File: src/rtl/mem_rr_arbiter.sv
// mem_rr_arbiter
//   Round-robin arbiter/sequencer that lets two bus masters share one
//   single-port synchronous RAM (1-cycle read latency). At most one access is
//   issued per cycle. RAM address, write data and write enable are registered.
//   Read data is routed back to the requester that issued the read, marked by a
//   one-cycle rvalid pulse.
//
//   Ports
//     clk, rst                 clock, asynchronous active-high reset
//     rX_req/we/adr/dat_w      requester X access request (X = 0, 1)
//     rX_gnt                   1-cycle pulse: request accepted
//     rX_rvalid, rX_dat_r      read return pulse and held read data
//     mem_adr/dat_w/we         registered RAM-side controls
//     mem_dat_r                RAM read data
//     last_gnt                 id of the most recently granted requester
module mem_rr_arbiter #(
  parameter int AW = 4,
  parameter int DW = 8
) (
  input  logic          clk,
  input  logic          rst,
  input  logic          r0_req,
  input  logic          r0_we,
  input  logic [AW-1:0] r0_adr,
  input  logic [DW-1:0] r0_dat_w,
  output logic          r0_gnt,
  output logic          r0_rvalid,
  output logic [DW-1:0] r0_dat_r,
  input  logic          r1_req,
  input  logic          r1_we,
  input  logic [AW-1:0] r1_adr,
  input  logic [DW-1:0] r1_dat_w,
  output logic          r1_gnt,
  output logic          r1_rvalid,
  output logic [DW-1:0] r1_dat_r,
  output logic [AW-1:0] mem_adr,
  output logic [DW-1:0] mem_dat_w,
  output logic          mem_we,
  input  logic [DW-1:0] mem_dat_r,
  output logic          last_gnt
);

  logic          elig0, elig1, grant, sel;
  logic          sel_we;
  logic [AW-1:0] sel_adr;
  logic [DW-1:0] sel_dat_w;

  // Read-return tag pipeline: stage 1 travels with the RAM address cycle,
  // stage 2 with the RAM data cycle.
  logic tag1_v, tag1_id, tag2_v, tag2_id;

  always_comb begin
    // A requester whose gnt is high this cycle is masked so a held request
    // is never issued twice.
    elig0 = r0_req & ~r0_gnt;
    elig1 = r1_req & ~r1_gnt;
    grant = elig0 | elig1;
    if (elig0 && elig1) sel = ~last_gnt;
    else                sel = elig1;
    sel_we    = sel ? r1_we    : r0_we;
    sel_adr   = sel ? r1_adr   : r0_adr;
    sel_dat_w = sel ? r1_dat_w : r0_dat_w;
  end

  always_ff @(posedge clk or posedge rst) begin
    if (rst) begin
      r0_gnt    <= 1'b0;
      r1_gnt    <= 1'b0;
      r0_rvalid <= 1'b0;
      r1_rvalid <= 1'b0;
      r0_dat_r  <= '0;
      r1_dat_r  <= '0;
      mem_adr   <= '0;
      mem_dat_w <= '0;
      mem_we    <= 1'b0;
      last_gnt  <= 1'b1;
      tag1_v    <= 1'b0;
      tag1_id   <= 1'b0;
      tag2_v    <= 1'b0;
      tag2_id   <= 1'b0;
    end else begin
      r0_gnt <= grant & ~sel;
      r1_gnt <= grant & sel;
      if (grant) begin
        last_gnt  <= sel;
        mem_adr   <= sel_adr;
        mem_dat_w <= sel_dat_w;
        mem_we    <= sel_we;
      end else begin
        mem_we <= 1'b0;
      end

      tag1_v  <= grant & ~sel_we;
      tag1_id <= sel;
      tag2_v  <= tag1_v;
      tag2_id <= tag1_id;

      r0_rvalid <= tag2_v & ~tag2_id;
      r1_rvalid <= tag2_v & tag2_id;
      if (tag2_v && !tag2_id) r0_dat_r <= mem_dat_r;
      if (tag2_v &&  tag2_id) r1_dat_r <= mem_dat_r;
    end
  end

endmodule

File: config.mk
export PLATFORM = asap7
export DESIGN_NAME = mem_rr_arbiter
export DESIGN_NICKNAME = d
export VERILOG_FILES = /design/src/rtl/mem_rr_arbiter.sv
export SDC_FILE = /design/constraint.sdc
export NUM_CORES = 1
export LEC_CHECK = 0
export BUFFER_PORTS_ARGS = -buffer_cell BUFx3_ASAP7_75t_R
export CORE_MARGIN = 1
export CORE_UTILIZATION = 45
export CORNER = BC
export CTS_CLUSTER_SIZE = 24
export DETAILED_ROUTE_END_ITERATION = 6
export GPL_TIMING_DRIVEN = 0
export HOLD_SLACK_MARGIN = 12.0
export MAX_ROUTING_LAYER = M5
export PLACE_DENSITY = 0.72
export SLEW_MARGIN = 20
export SYNTH_ARGS = -nofsm -noshare
export SYNTH_HDL_FRONTEND = slang
export SYNTH_SLANG_ARGS = --single-unit
export TNS_END_PERCENT = 100
File: constraint.sdc
# times in ps, capacitances in fF
create_clock -name clk -period 225 [get_ports clk]
set_clock_uncertainty 15 [all_clocks]
set_input_delay 33.75 -clock clk [delete_from_list [all_inputs] [get_ports clk]]
set_output_delay 33.75 -clock clk [all_outputs]
set_load 2 [all_outputs]
== Word-level counts from Yosys, hierarchy flattened ==
Cells that the tools add are included.

* Muxes and demuxes: 5
* Bitwise operators: 14
* Reductions and logical operators: 4

{| class="wikitable"
|+ Operator list
! operator !! number
|-
| 8-bit two-way mux || 1
|-
| 1-bit bitwise AND || 7
|-
| 1-bit NOT || 6
|-
| 4-bit two-way mux || 1
|-
| 1-bit logical AND || 3
|-
| 1-bit two-way mux || 3
|-
| 1-bit logical NOT || 1
|-
| 1-bit bitwise OR || 1
|}

* Register bits after elaboration: 38
* Bits of input ports: 38
* Output and inout bits: 34
* Logic and storage cells: 37

== Logic depth before layout (Yosys ltp) ==
Gate-level depths: netlist of run 1.

* Depth after elaboration: 7
* Gate-level depth with buffers: 4
* Mapped depth without buffers: 3

== Worst setup path before layout of run 1 ==
No wires, ideal clock.

* Path type: register -> register
* Start: register r0_gnt
* End: register mem_adr[3]
* Library setup time: 14.8 ps
* Arrival time: 130.7 ps
* Required time: 195.2 ps
* Setup slack: 64.6 ps
* Stages on the path, launching flop included: 5
* Path buffers: 1
* Clock period less this slack: 160.4 ps
* Cell sequence: DFFASRHQNx1 NAND2x2 OA21x2 BUFx6f AO222x2

* Word-level cells in the longest chain between the ends: 5
* Elaborated cells on any way between the ends: 6
* Those cells by class: mux (2); bitwise (3); reduce/logical (1)

{| class="wikitable"
|+ Ends and longest elaborated chain
! element !! line !! text
|-
| from (decl) || 26 || <nowiki>output logic r0_gnt,</nowiki>
|-
| from (signal assigned) || 82 || <nowiki>r0_gnt <= grant & ~sel;</nowiki>
|-
| 1-bit NOT || 55 || <nowiki>elig0 = r0_req & ~r0_gnt;</nowiki>
|-
| 1-bit bitwise AND || 55 ||
|-
| 1-bit logical AND || 58 || <nowiki>if (elig0 && elig1) sel = ~last_gnt;</nowiki>
|-
| 1-bit two-way mux || 58 ||
|-
| via sel || 43 || <nowiki>logic elig0, elig1, grant, sel;</nowiki>
|-
| 4-bit two-way mux || 61 || <nowiki>sel_adr = sel ? r1_adr : r0_adr;</nowiki>
|-
| to (signal assigned) || 86 || <nowiki>mem_adr <= sel_adr;</nowiki>
|-
| to (decl) || 36 || <nowiki>output logic [AW-1:0] mem_adr,</nowiki>
|}

The timed path passes the listed nets, and every way through them passes these cells.
A chain may end at the register's enable or synchronous reset.

== Final worst setup path of run 1 ==
* Start: register r0_gnt
* End: register mem_dat_w[5]

* Word-level cells in the longest chain between the ends: 5
* Elaborated cells on any way between the ends: 6
* Those cells by class: mux (2); bitwise (3); reduce/logical (1)

{| class="wikitable"
|+ Ends and longest elaborated chain
! element !! line !! text
|-
| 1-bit NOT || 55 ||
|-
| 1-bit bitwise AND || 55 ||
|-
| 1-bit logical AND || 58 ||
|-
| 1-bit two-way mux || 58 ||
|-
| via sel || 43 ||
|-
| 8-bit two-way mux || 62 || <nowiki>sel_dat_w = sel ? r1_dat_w : r0_dat_w;</nowiki>
|-
| to (signal assigned) || 87 || <nowiki>mem_dat_w <= sel_dat_w;</nowiki>
|-
| to (decl) || 37 || <nowiki>output logic [DW-1:0] mem_dat_w,</nowiki>
|}

The timed path passes the listed nets, and every way through them passes these cells.

==> results of run 1 <==
-- where the power goes --
group	switching [mW]	leakage [nW]	internal [mW]
Sequential	0.0302	4.35	0.342
Clock	0.0925	0.413	0.0396
Combinational	0.201	13.2	0.253
-- flip-flops by register name, indices dropped and copies added, names as in the netlist --
register / count
tag2_v: 1
r1_rvalid: 1
tag1_v: 1
tag2_id: 1
r1_gnt: 1
mem_adr: 4
r0_gnt: 1
r1_dat_r: 8
last_gnt: 1
r0_dat_r: 8
mem_dat_w: 8
mem_we: 1
r0_rvalid: 1
-- per-layer routing --
metal | vias up | share of wire [%]
M7 | - | 0
M6 | 0 | 0
M5 | 0 | 5.7
M4 | 39 | 11
M3 | 152 | 51
M2 | 1085 | 32
M1 | 790 | -
-- how the worst min path moves through the flow --
stage / startpoint / endpoint / slack [ps] / depth (start not counted)
final: tag1_v / tag2_v / 14 / 1
after global routing: r1_dat_w[5] / mem_dat_w[5] / 15 / 4
after CTS: r1_req / last_gnt / 13 / 4
after detailed placement: tag1_v / tag2_v / 17 / 1
after global placement: tag1_v / tag2_v / 16 / 1
after floorplan: tag1_v / tag2_v / 16 / 1
-- placed cells by master, fill, tap and decap left out --
cell type / n
AND2x2: 1
AND3x2: 1
AO21x1: 2
AO222x2: 12
AOI211x1: 2
AOI21x1: 1
BUFx12f: 1
BUFx2: 72
BUFx3: 73
BUFx6f: 1
DFFASRHQNx1: 37
INVx1: 38
INVx2: 1
INVx3: 2
INVx4: 1
INVx5: 1
NAND2x2: 1
NOR2x1: 1
NOR2x2: 1
OA211x2: 1
OA21x2: 17
OR2x2: 2
OR3x1: 16
TIEHIx1: 37
-- worst max-delay path, delay by kind of cell (launching register included) --
kind | cells | cell delay [ps]
flops | 1 | 58
buf+inv | 2 | 30
simple gates | 1 | 25
compound gates | 2 | 47
-- cell type report --
class	count	area (um2)	share of cell area, %
Timing Repair Buffer	136	10.9	28.8
Tie cell	37	1.62	4.26
Multi-Input combinational cell	58	6.74	17.7
Inverter	40	1.79	4.72
Sequential cell	37	14.0	36.9
Tap cell	52	1.52	3.99
Clock buffer	5	0.365	0.959
Clock inverter	3	0.262	0.691
Buffer	6	0.729	1.92
-- through the flow --
step | cells | area (um2) | hold slack (ps)
after detailed placement | 301 | 32.6 | 16.7
after floorplan | 178 | 24.9 | 15.8
after CTS | 373 | 37.9 | 12.9
after global routing | 374 | 38.0 | 14.9
final | 374 | 38.0 | 14.2
after global placement | 301 | 32.6 | 16.3
-- logic make-up after synthesis --
| logic type | share of synthesized area, % |
|---|---|
| buffers and inverters | 10.8 |
| AOI/OAI and AO/OA | 19.7 |
| and+or+nand+nor | 9.19 |
| DFF | 60.1 |
| other | 0.188 |
==> results.json, run 1 <==
{
  "status": "complete, no violations",
  "drc": 0,
  "rsz0062_at_grt": "no",
  "critPathCapture": "mem_dat_w[5]",
  "grt.total_usage_pct": 11.6,
  "crit_path_start_kind": "register",
  "grt_start_max_net_pins": 38,
  "crit_path_top_delay_cell": "DFFASRHQNx1",
  "cts_sinks": 37,
  "drive_gt1_share_pct": 58.4,
  "cts-buffers-inserted": 5,
  "gr-usage-m2_pct": 18.1,
  "m3WireLength_um": 312,
  "grt_use_m4_pct": 3.61,
  "grt_overflow": 0,
  "finalPower_mw": 0.958,
  "synthDominantCellAreaShare_pct": 60.1,
  "synth_area_leaders": "DFFASRHQNx1 60%, AO222x2 9.0%, OA21x2 7.4%",
  "rows": 26,
  "ys_warn_count": 1,
  "cts_tree": "built",
  "htreeDepth": 2,
  "rrSetupSlack_ps": 37,
  "dpl.hpwl_um": 371,
  "worst-path-max-fanout": 10,
  "nFillCells": 229,
  "p_leak_nw": 18.0,
  "reg2reg_from": "r0_gnt",
  "cts_setup_buffers": 0,
  "synth.most_common_cell": "INVx1",
  "r2r-end": "mem_dat_w[5]",
  "gp_congestion": 0.573,
  "slew_headroom_pct": 30.0,
  "critPathMaxStageDelay_ps": 58,
  "synthArstFlopShare_pct": 100,
  "setup-tns-final_ps": 0,
  "clk_pin_slew_worst_paths_ps": 28,
  "die_width_um": 9.20,
  "crit_chain": "NAND2x2, OA21x2, BUFx6f, AO222x2, BUFx2",
  "hold_path_class": "register to register",
  "diodes": 0,
  "synth-seq-cells": 37,
  "crit_required_ps": 238,
  "wl_per_cell_um": 1.64,
  "cap_violations": 0,
  "tightest_slew_ps": 224,
  "critPathKind": "register to register",
  "die_y_um": 9.20,
  "port_buffers": 71,
  "worstSkewPairLatency_ps": 40,
  "slew_violations": 0,
  "initial_core_util_pct": 46.6,
  "clock.fmax_mhz": 5320,
  "synth-seq-area-share_pct": 60.1,
  "yosys.area.top_type": "DFFASRHQNx1",
  "netlist_area_um2": 23.3,
  "routed_wl_um": 614,
  "ir_worst_vdd_mv": 4.91,
  "area_growth_pct": 62.9,
  "first_global_vias": 2019,
  "coreArea_um2": 50.0,
  "startpoint": "r0_gnt",
  "wl_m2_um": 196,
  "cts.hold.buffers_added": 64,
  "synth.avg_cell_area_um2": 0.164,
  "fin_util_pct": 75.9,
  "cp_data_arrival_time_ps": 201,
  "vias": 2066,
  "nets": 359,
  "viasPerCell": 5.52,
  "postSynthCellCount": 142,
  "finalCriticalPeriod_ps": 188,
  "post-route-period-util_pct": 83.5,
  "cts_buffer_depth": 2,
  "synthTopCellsByCount": "38 x INVx1, 37 x DFFASRHQNx1, 17 x OA21x2",
  "ios": 72,
  "end_kind": "register",
  "pre_cts_ws_ps": 46.8,
  "m4_length_um": 69,
  "ys_types": 22,
  "timing.final.ws_setup_ps": 37.0,
  "synth_flop_cell": "DFFASRHQNx1",
  "grt_pass1_wl_um": 949,
  "hold_viol": 0,
  "m3_usage_pct": 18.3,
  "cts_resized": 0,
  "setup_viol": 0,
  "powerDensity_mw_per_mm2": 25200,
  "drt_iter0_markers": 45,
  "drt_first_pass_iters": 3,
  "root_buffer": "BUFx2",
  "top_usage_layer": "M3",
  "reg2regPathDepth": 5,
  "dieArea_um2": 84.6,
  "final_antenna_net_count": 0
}
(Power assumes the default switching activity.)
==> inputs of run 2 (changes only) <==
--- a/config.mk
+++ b/config.mk
@@ -14,7 +14,7 @@
 export GPL_TIMING_DRIVEN = 0
 export HOLD_SLACK_MARGIN = 12.0
 export MAX_ROUTING_LAYER = M5
-export PLACE_DENSITY = 0.72
+export PLACE_DENSITY = 0.75
 export SLEW_MARGIN = 20
 export SYNTH_ARGS = -nofsm -noshare
 export SYNTH_HDL_FRONTEND = slang
==> constraint.sdc (replaced) <==
# times in ps, capacitances in fF
create_clock -name clk -period 160 [get_ports clk]
set_clock_uncertainty 15 [all_clocks]
set_input_delay 24 -clock clk [delete_from_list [all_inputs] [get_ports clk]]
set_output_delay 24 -clock clk [all_outputs]
set_load 2 [all_outputs]
==> run 2 against run 1 <==
  * The run now ends with negative setup slack unresolved
  * Setup slack worse by 44 ps
  * Design area is 9.7% higher
  * Maximum frequency is 12% higher
  * Power is 46% higher
  * Sequential power is 41% higher
  * Critical path type unchanged
  * Critical endpoint is now mem_adr[0]
==> results.json, run 2 (synthesis gave the netlist of run 1 again) <==
{
  "crit_chain": "NAND2x2, OA21x2, BUFx6f, AO222x2",
  "critPathMaxStageDelay_ps": 58,
  "routed_wl_um": 752,
  "cp_data_arrival_time_ps": 181,
  "cts-buffers-inserted": 5,
  "rows": 26,
  "stdcell_count": 418,
  "crit_required_ps": 174,
  "ir_worst_vdd_mv": 6.69,
  "grt_start_max_net_pins": 38,
  "powerDensity_mw_per_mm2": 33600,
  "clock.fmax_mhz": 5980,
  "initial_core_util_pct": 46.6,
  "cap_violations": 0,
  "die_y_um": 9.20,
  "drive_gt1_share_pct": 63.4,
  "crit_family": "flip-flops",
  "p_leak_nw": 20.5,
  "cts_tree": "built",
  "cts_buffer_depth": 2,
  "diodes": 0,
  "drt_iter0_markers": 20,
  "final_antenna_net_count": 0,
  "gp_congestion": 0.579,
  "cts_sinks": 37,
  "most-common-layout-cells": "106 x BUFx2, 80 x BUFx3, 38 x INVx1",
  "finalCriticalPeriod_ps": 167,
  "first_global_vias": 2339,
  "fin_util_pct": 83.3,
  "drc": 0,
  "port_buffers": 71,
  "slew_violations": 0,
  "rsz0062_at_grt": "yes",
  "dieArea_um2": 84.6,
  "status": "complete, but fails checks",
  "coreArea_um2": 50.0,
  "crit_buf_inv": 1,
  "hold_path_class": "input port to register",
  "vias": 2384,
  "hold_viol": 0,
  "violations": "negative setup slack",
  "wl_per_cell_um": 1.80,
  "top_regs": "mem_dat_w: 8 flops, r0_dat_r: 8 flops, r1_dat_r: 8 flops",
  "end_kind": "register",
  "worst-path-max-fanout": 4,
  "grt_overflow": 0,
  "htreeDepth": 2,
  "root_buffer": "BUFx2",
  "dpl.cell_count": 301,
  "die_width_um": 9.20,
  "ios": 72,
  "post-route-period-util_pct": 104,
  "crit_path_start_kind": "register",
  "viasPerCell": 5.70,
  "grt.total_usage_pct": 14.1,
  "drt_first_pass_iters": 3,
  "dpl.hpwl_um": 373,
  "tightest_slew_ps": 223,
  "worstSkewPairLatency_ps": 41,
  "clk_pin_slew_worst_paths_ps": 29,
  "critPathKind": "register to register",
  "final_common_cell": "BUFx2",
  "crit_path_top_delay_cell": "DFFASRHQNx1",
  "setup_viol": 16,
  "nets": 403,
  "grt_pass1_wl_um": 1140,
  "slew_headroom_pct": 30.2,
  "timing.final.ws_setup_ps": -7.09,
  "area_growth_pct": 78.7,
  "nFillCells": 200
}
==> run 2: path summary, 6_finish.rpt <==
path	start	to	slack (ps)	cells past startpoint
max	r0_gnt	mem_adr[0]	-7	4
min	r1_we	mem_we	14	5
max reg2reg	r0_gnt	mem_adr[0]	-7	4
min reg2reg	tag1_v	tag2_v	18	1
max in group asynchronous	rst	last_gnt	41	2
min in group asynchronous	rst	mem_adr[2]	20	2
==> run 2: timing repair <==
action / 4_1_cts / 5_1_grt
setup endpoints to repair: 14 / 17
gates cloned: 0 / 1
gates resized for setup: 1 / 6
hold buffers: 99 / 0
pin swaps: 3 / 10
endpoints found under the hold margin: 33 / 0
setup buffers: 5 / 4
==> run 2: worst register-to-register path, stage delays in order (launching register included) <==
cell and delay [ps]:
DFFASRHQNx1 58, NAND2x2 21, OA21x2 26, BUFx6f 16, AO222x2 20
==> run 2: area by class of cell <==
type,instances,area (um2),share of cell area [%]
Buffer,6,0.787,1.89
Clock buffer,5,0.365,0.874
Clock inverter,3,0.262,0.630
Inverter,40,1.79,4.30
Multi-Input combinational cell,58,6.90,16.5
Sequential cell,37,14.0,33.6
Tap cell,52,1.52,3.64
Tie cell,37,1.62,3.88
Timing Repair Buffer,180,14.4,34.6
==> run 2: layer usage <==
metal	up-vias	track usage (%)	wire length (um)
M6	0	-	0
M7	-	-	0
M1	878	-	-
M4	49	3.61	70
M5	0	4.87	41
M3	202	23.3	411
M2	1255	20.8	228
==> run 2: stage by stage <==
step | hold slack [ps] | TNS [ps] | instance area, um2 | total power, mW | setup slack [ps]
finish | 13.7 | -87.3 | 41.7 | 1.40 | -7.09
global placement | 16.0 | -89.4 | 32.6 | 1.10 | -9.84
detailed placement | 16.5 | -81.9 | 32.6 | 1.10 | -10.7
CTS | 12.5 | -17.9 | 41.0 | 1.36 | -3.08
global route | 12.8 | -153 | 41.7 | 1.44 | -11.6
floorplan | 11.9 | 0 | 24.9 | 0.873 | 0.702
==> run 2: power by group <==
group,switching [mW],leakage (nW),internal (mW)
sequential,0.0441,4.35,0.481
combinational,0.301,15.8,0.382
clock,0.136,0.413,0.0560
total,0.480,20.5,0.918
==> inputs of run 3 (changes only) <==
--- a/config.mk
+++ b/config.mk
@@ -6,7 +6,7 @@
 export NUM_CORES = 1
 export LEC_CHECK = 0
 export BUFFER_PORTS_ARGS = -buffer_cell BUFx3_ASAP7_75t_R
-export CORE_MARGIN = 1
+export CORE_MARGIN = 1.2
 export CORE_UTILIZATION = 45
 export CORNER = BC
 export CTS_CLUSTER_SIZE = 24
@@ -14,7 +14,7 @@
 export GPL_TIMING_DRIVEN = 0
 export HOLD_SLACK_MARGIN = 12.0
 export MAX_ROUTING_LAYER = M5
-export PLACE_DENSITY = 0.75
+export PLACE_DENSITY = 0.72
 export SLEW_MARGIN = 20
 export SYNTH_ARGS = -nofsm -noshare
 export SYNTH_HDL_FRONTEND = slang
==> constraint.sdc (replaced) <==
# times in ps, capacitances in fF
create_clock -name clk -period 170 [get_ports clk]
set_clock_uncertainty 15 [all_clocks]
set_input_delay 25.5 -clock clk [delete_from_list [all_inputs] [get_ports clk]]
set_output_delay 25.5 -clock clk [all_outputs]
set_load 2 [all_outputs]
==> run 3 against run 2 <==
  * The run still ends with negative setup slack unresolved
  * Sequential share of layout area increased by 0.15 points
  * Maximum frequency decreased by 2.3%
  * First-iteration DRC count increased by 130%
  * Via count decreased by 3.4%
  * Clock-buffer cell count increased by 2
  * Critical path type unchanged
  * Hold slack about the same
  * Sequential power decreased by 6.9%
  * Combinational power decreased by 7.2%
  * Die area increased by 8.9%
  * Clock power decreased by 3%
  * Routed wire length decreased by 6.5%
  * Power decreased by 6.5%
==> results.json, run 3 (synthesis gave the netlist of run 1 again) <==
{
  "area_growth_pct": 77.9,
  "ir_worst_vdd_mv": 5.74,
  "seq_power_share_pct": 37.4,
  "drt_iter0_markers": 45,
  "slew_violations": 0,
  "pre_cts_ws_ps": -0.0864,
  "top_regs": "mem_dat_w: 8 flops, r0_dat_r: 8 flops, r1_dat_r: 8 flops",
  "cts-buffers-inserted": 5,
  "cts_buffer_depth": 2,
  "grt_start_max_net_pins": 38,
  "dpl.cell_count": 301,
  "violations": "negative setup slack",
  "post-route-period-util_pct": 101,
  "nFillCells": 200,
  "cts_sinks": 37,
  "drt_first_pass_iters": 4,
  "p_leak_nw": 20.3,
  "wl_per_cell_um": 1.68,
  "coreArea_um2": 50.0,
  "crit_required_ps": 181,
  "cts_tree": "built",
  "rows": 26,
  "setup_viol": 3,
  "dpl.hpwl_um": 374,
  "hold_path_class": "input port to register",
  "tightest_slew_ps": 227,
  "timing.final.ws_setup_ps": -0.974,
  "m3_usage_pct": 20.9,
  "cap_violations": 0,
  "grt_use_m4_pct": 4.44,
  "finalPower_mw": 1.31,
  "gp_congestion": 0.616,
  "viasPerCell": 5.51,
  "ios": 72,
  "diodes": 0,
  "top_usage_layer": "M3",
  "end_kind": "register",
  "initial_core_util_pct": 46.6,
  "drc": 0,
  "crit_path_start_kind": "register",
  "critPathKind": "register to register",
  "most-common-layout-cells": "106 x BUFx2, 82 x BUFx3, 38 x INVx1",
  "htreeDepth": 2,
  "port_buffers": 71,
  "p_clk_share_pct": 14.3,
  "final_common_cell": "BUFx2",
  "clock.fmax_mhz": 5850,
  "die_y_um": 9.60,
  "grt_overflow": 0,
  "grt_pass1_wl_um": 1080,
  "fin_util_pct": 82.9,
  "routed_wl_um": 703,
  "worstSkewPairLatency_ps": 39,
  "final_antenna_net_count": 0,
  "hold_viol": 0,
  "gr-usage-m2_pct": 18.2,
  "grt.total_usage_pct": 12.5,
  "powerDensity_mw_per_mm2": 31500,
  "root_buffer": "BUFx2",
  "first_global_vias": 2247,
  "slew_headroom_pct": 28.9,
  "dieArea_um2": 92.2,
  "cp_data_arrival_time_ps": 182,
  "die_width_um": 9.60,
  "status": "complete, but fails checks",
  "stdcell_count": 418,
  "drive_gt1_share_pct": 63.4,
  "finalCriticalPeriod_ps": 171,
  "vias": 2302,
  "rsz0062_at_grt": "yes",
  "power_frac_comb_pct": 48.4,
  "p_sw_mw": 0.425,
  "power.switching_fraction_pct": 32.5,
  "worst-path-max-fanout": 6,
  "nets": 403,
  "clk_pin_slew_worst_paths_ps": 27,
  "p_int_mw": 0.883
}
==> run 3: through the flow <==
stage | hold WS, ps | setup TNS [ps] | area, um2
2_1_floorplan | 13.4 | 0 | 24.9
3_3_place_gp | 16.3 | -11.3 | 32.6
3_5_place_dp | 16.5 | -0.0864 | 32.6
4_1_cts | 12.2 | 0 | 40.4
5_1_grt | 12.9 | -26.9 | 41.5
6_report | 13.7 | -2.21 | 41.5
==> run 3: layer usage <==
layer,routed length [um],part of all wire [%]
M5,34,4.8
M3,357,51
M7,0,0
M6,0,0
M4,94,13
M2,217,31
==> run 3: worst paths after layout <==
path	start	end	slack (ps)	cells after the start
worst min-delay path	mem_dat_r[1]	r0_dat_r[1]	14	4
worst max register to register	r0_gnt	mem_dat_w[1]	-1	4
min in group asynchronous	rst	mem_adr[0]	24	2
worst min register to register	tag1_v	tag2_v	17	1
worst max-delay path	r0_gnt	mem_dat_w[1]	-1	4
max in group asynchronous	rst	last_gnt	45	2
==> run 3: what timing repair did <==
item                                    4_1_cts  5_1_grt
pin swaps                                     1        8
endpoints found under the setup margin        9       11
gates resized for setup                       0        4
endpoints found under the hold margin        32        7
hold buffers                                 93        7
cloned                                        0        2
setup buffers                                 3        5
==> run 3: worst max-delay path: stages, from the launching register on <==
cell and delay, ps:
DFFASRHQNx1 57, NAND2x2 20, OA21x2 27, BUFx6f 16, AO222x2 20
==> run 3: final cells by class <==
cell class	count	area (um2)	share of cell area, %
Buffer	6	0.729	1.76
Tap cell	52	1.52	3.65
Clock buffer	7	0.612	1.48
Sequential cell	37	14.0	33.8
Inverter	40	1.79	4.32
Tie cell	37	1.62	3.90
Clock inverter	1	0.0729	0.176
Timing Repair Buffer	180	14.4	34.7
Multi-Input combinational cell	58	6.74	16.2
==> run 3: power groups by stage <==
stage / sequential [mW] / clock, mW / combinational (mW)
detailed placement: 0.501 / 0 / 0.537
finish: 0.489 / 0.186 / 0.633
global route: 0.495 / 0.195 / 0.662
floorplan: 0.497 / 0 / 0.324
CTS: 0.488 / 0.185 / 0.607
global placement: 0.500 / 0 / 0.536
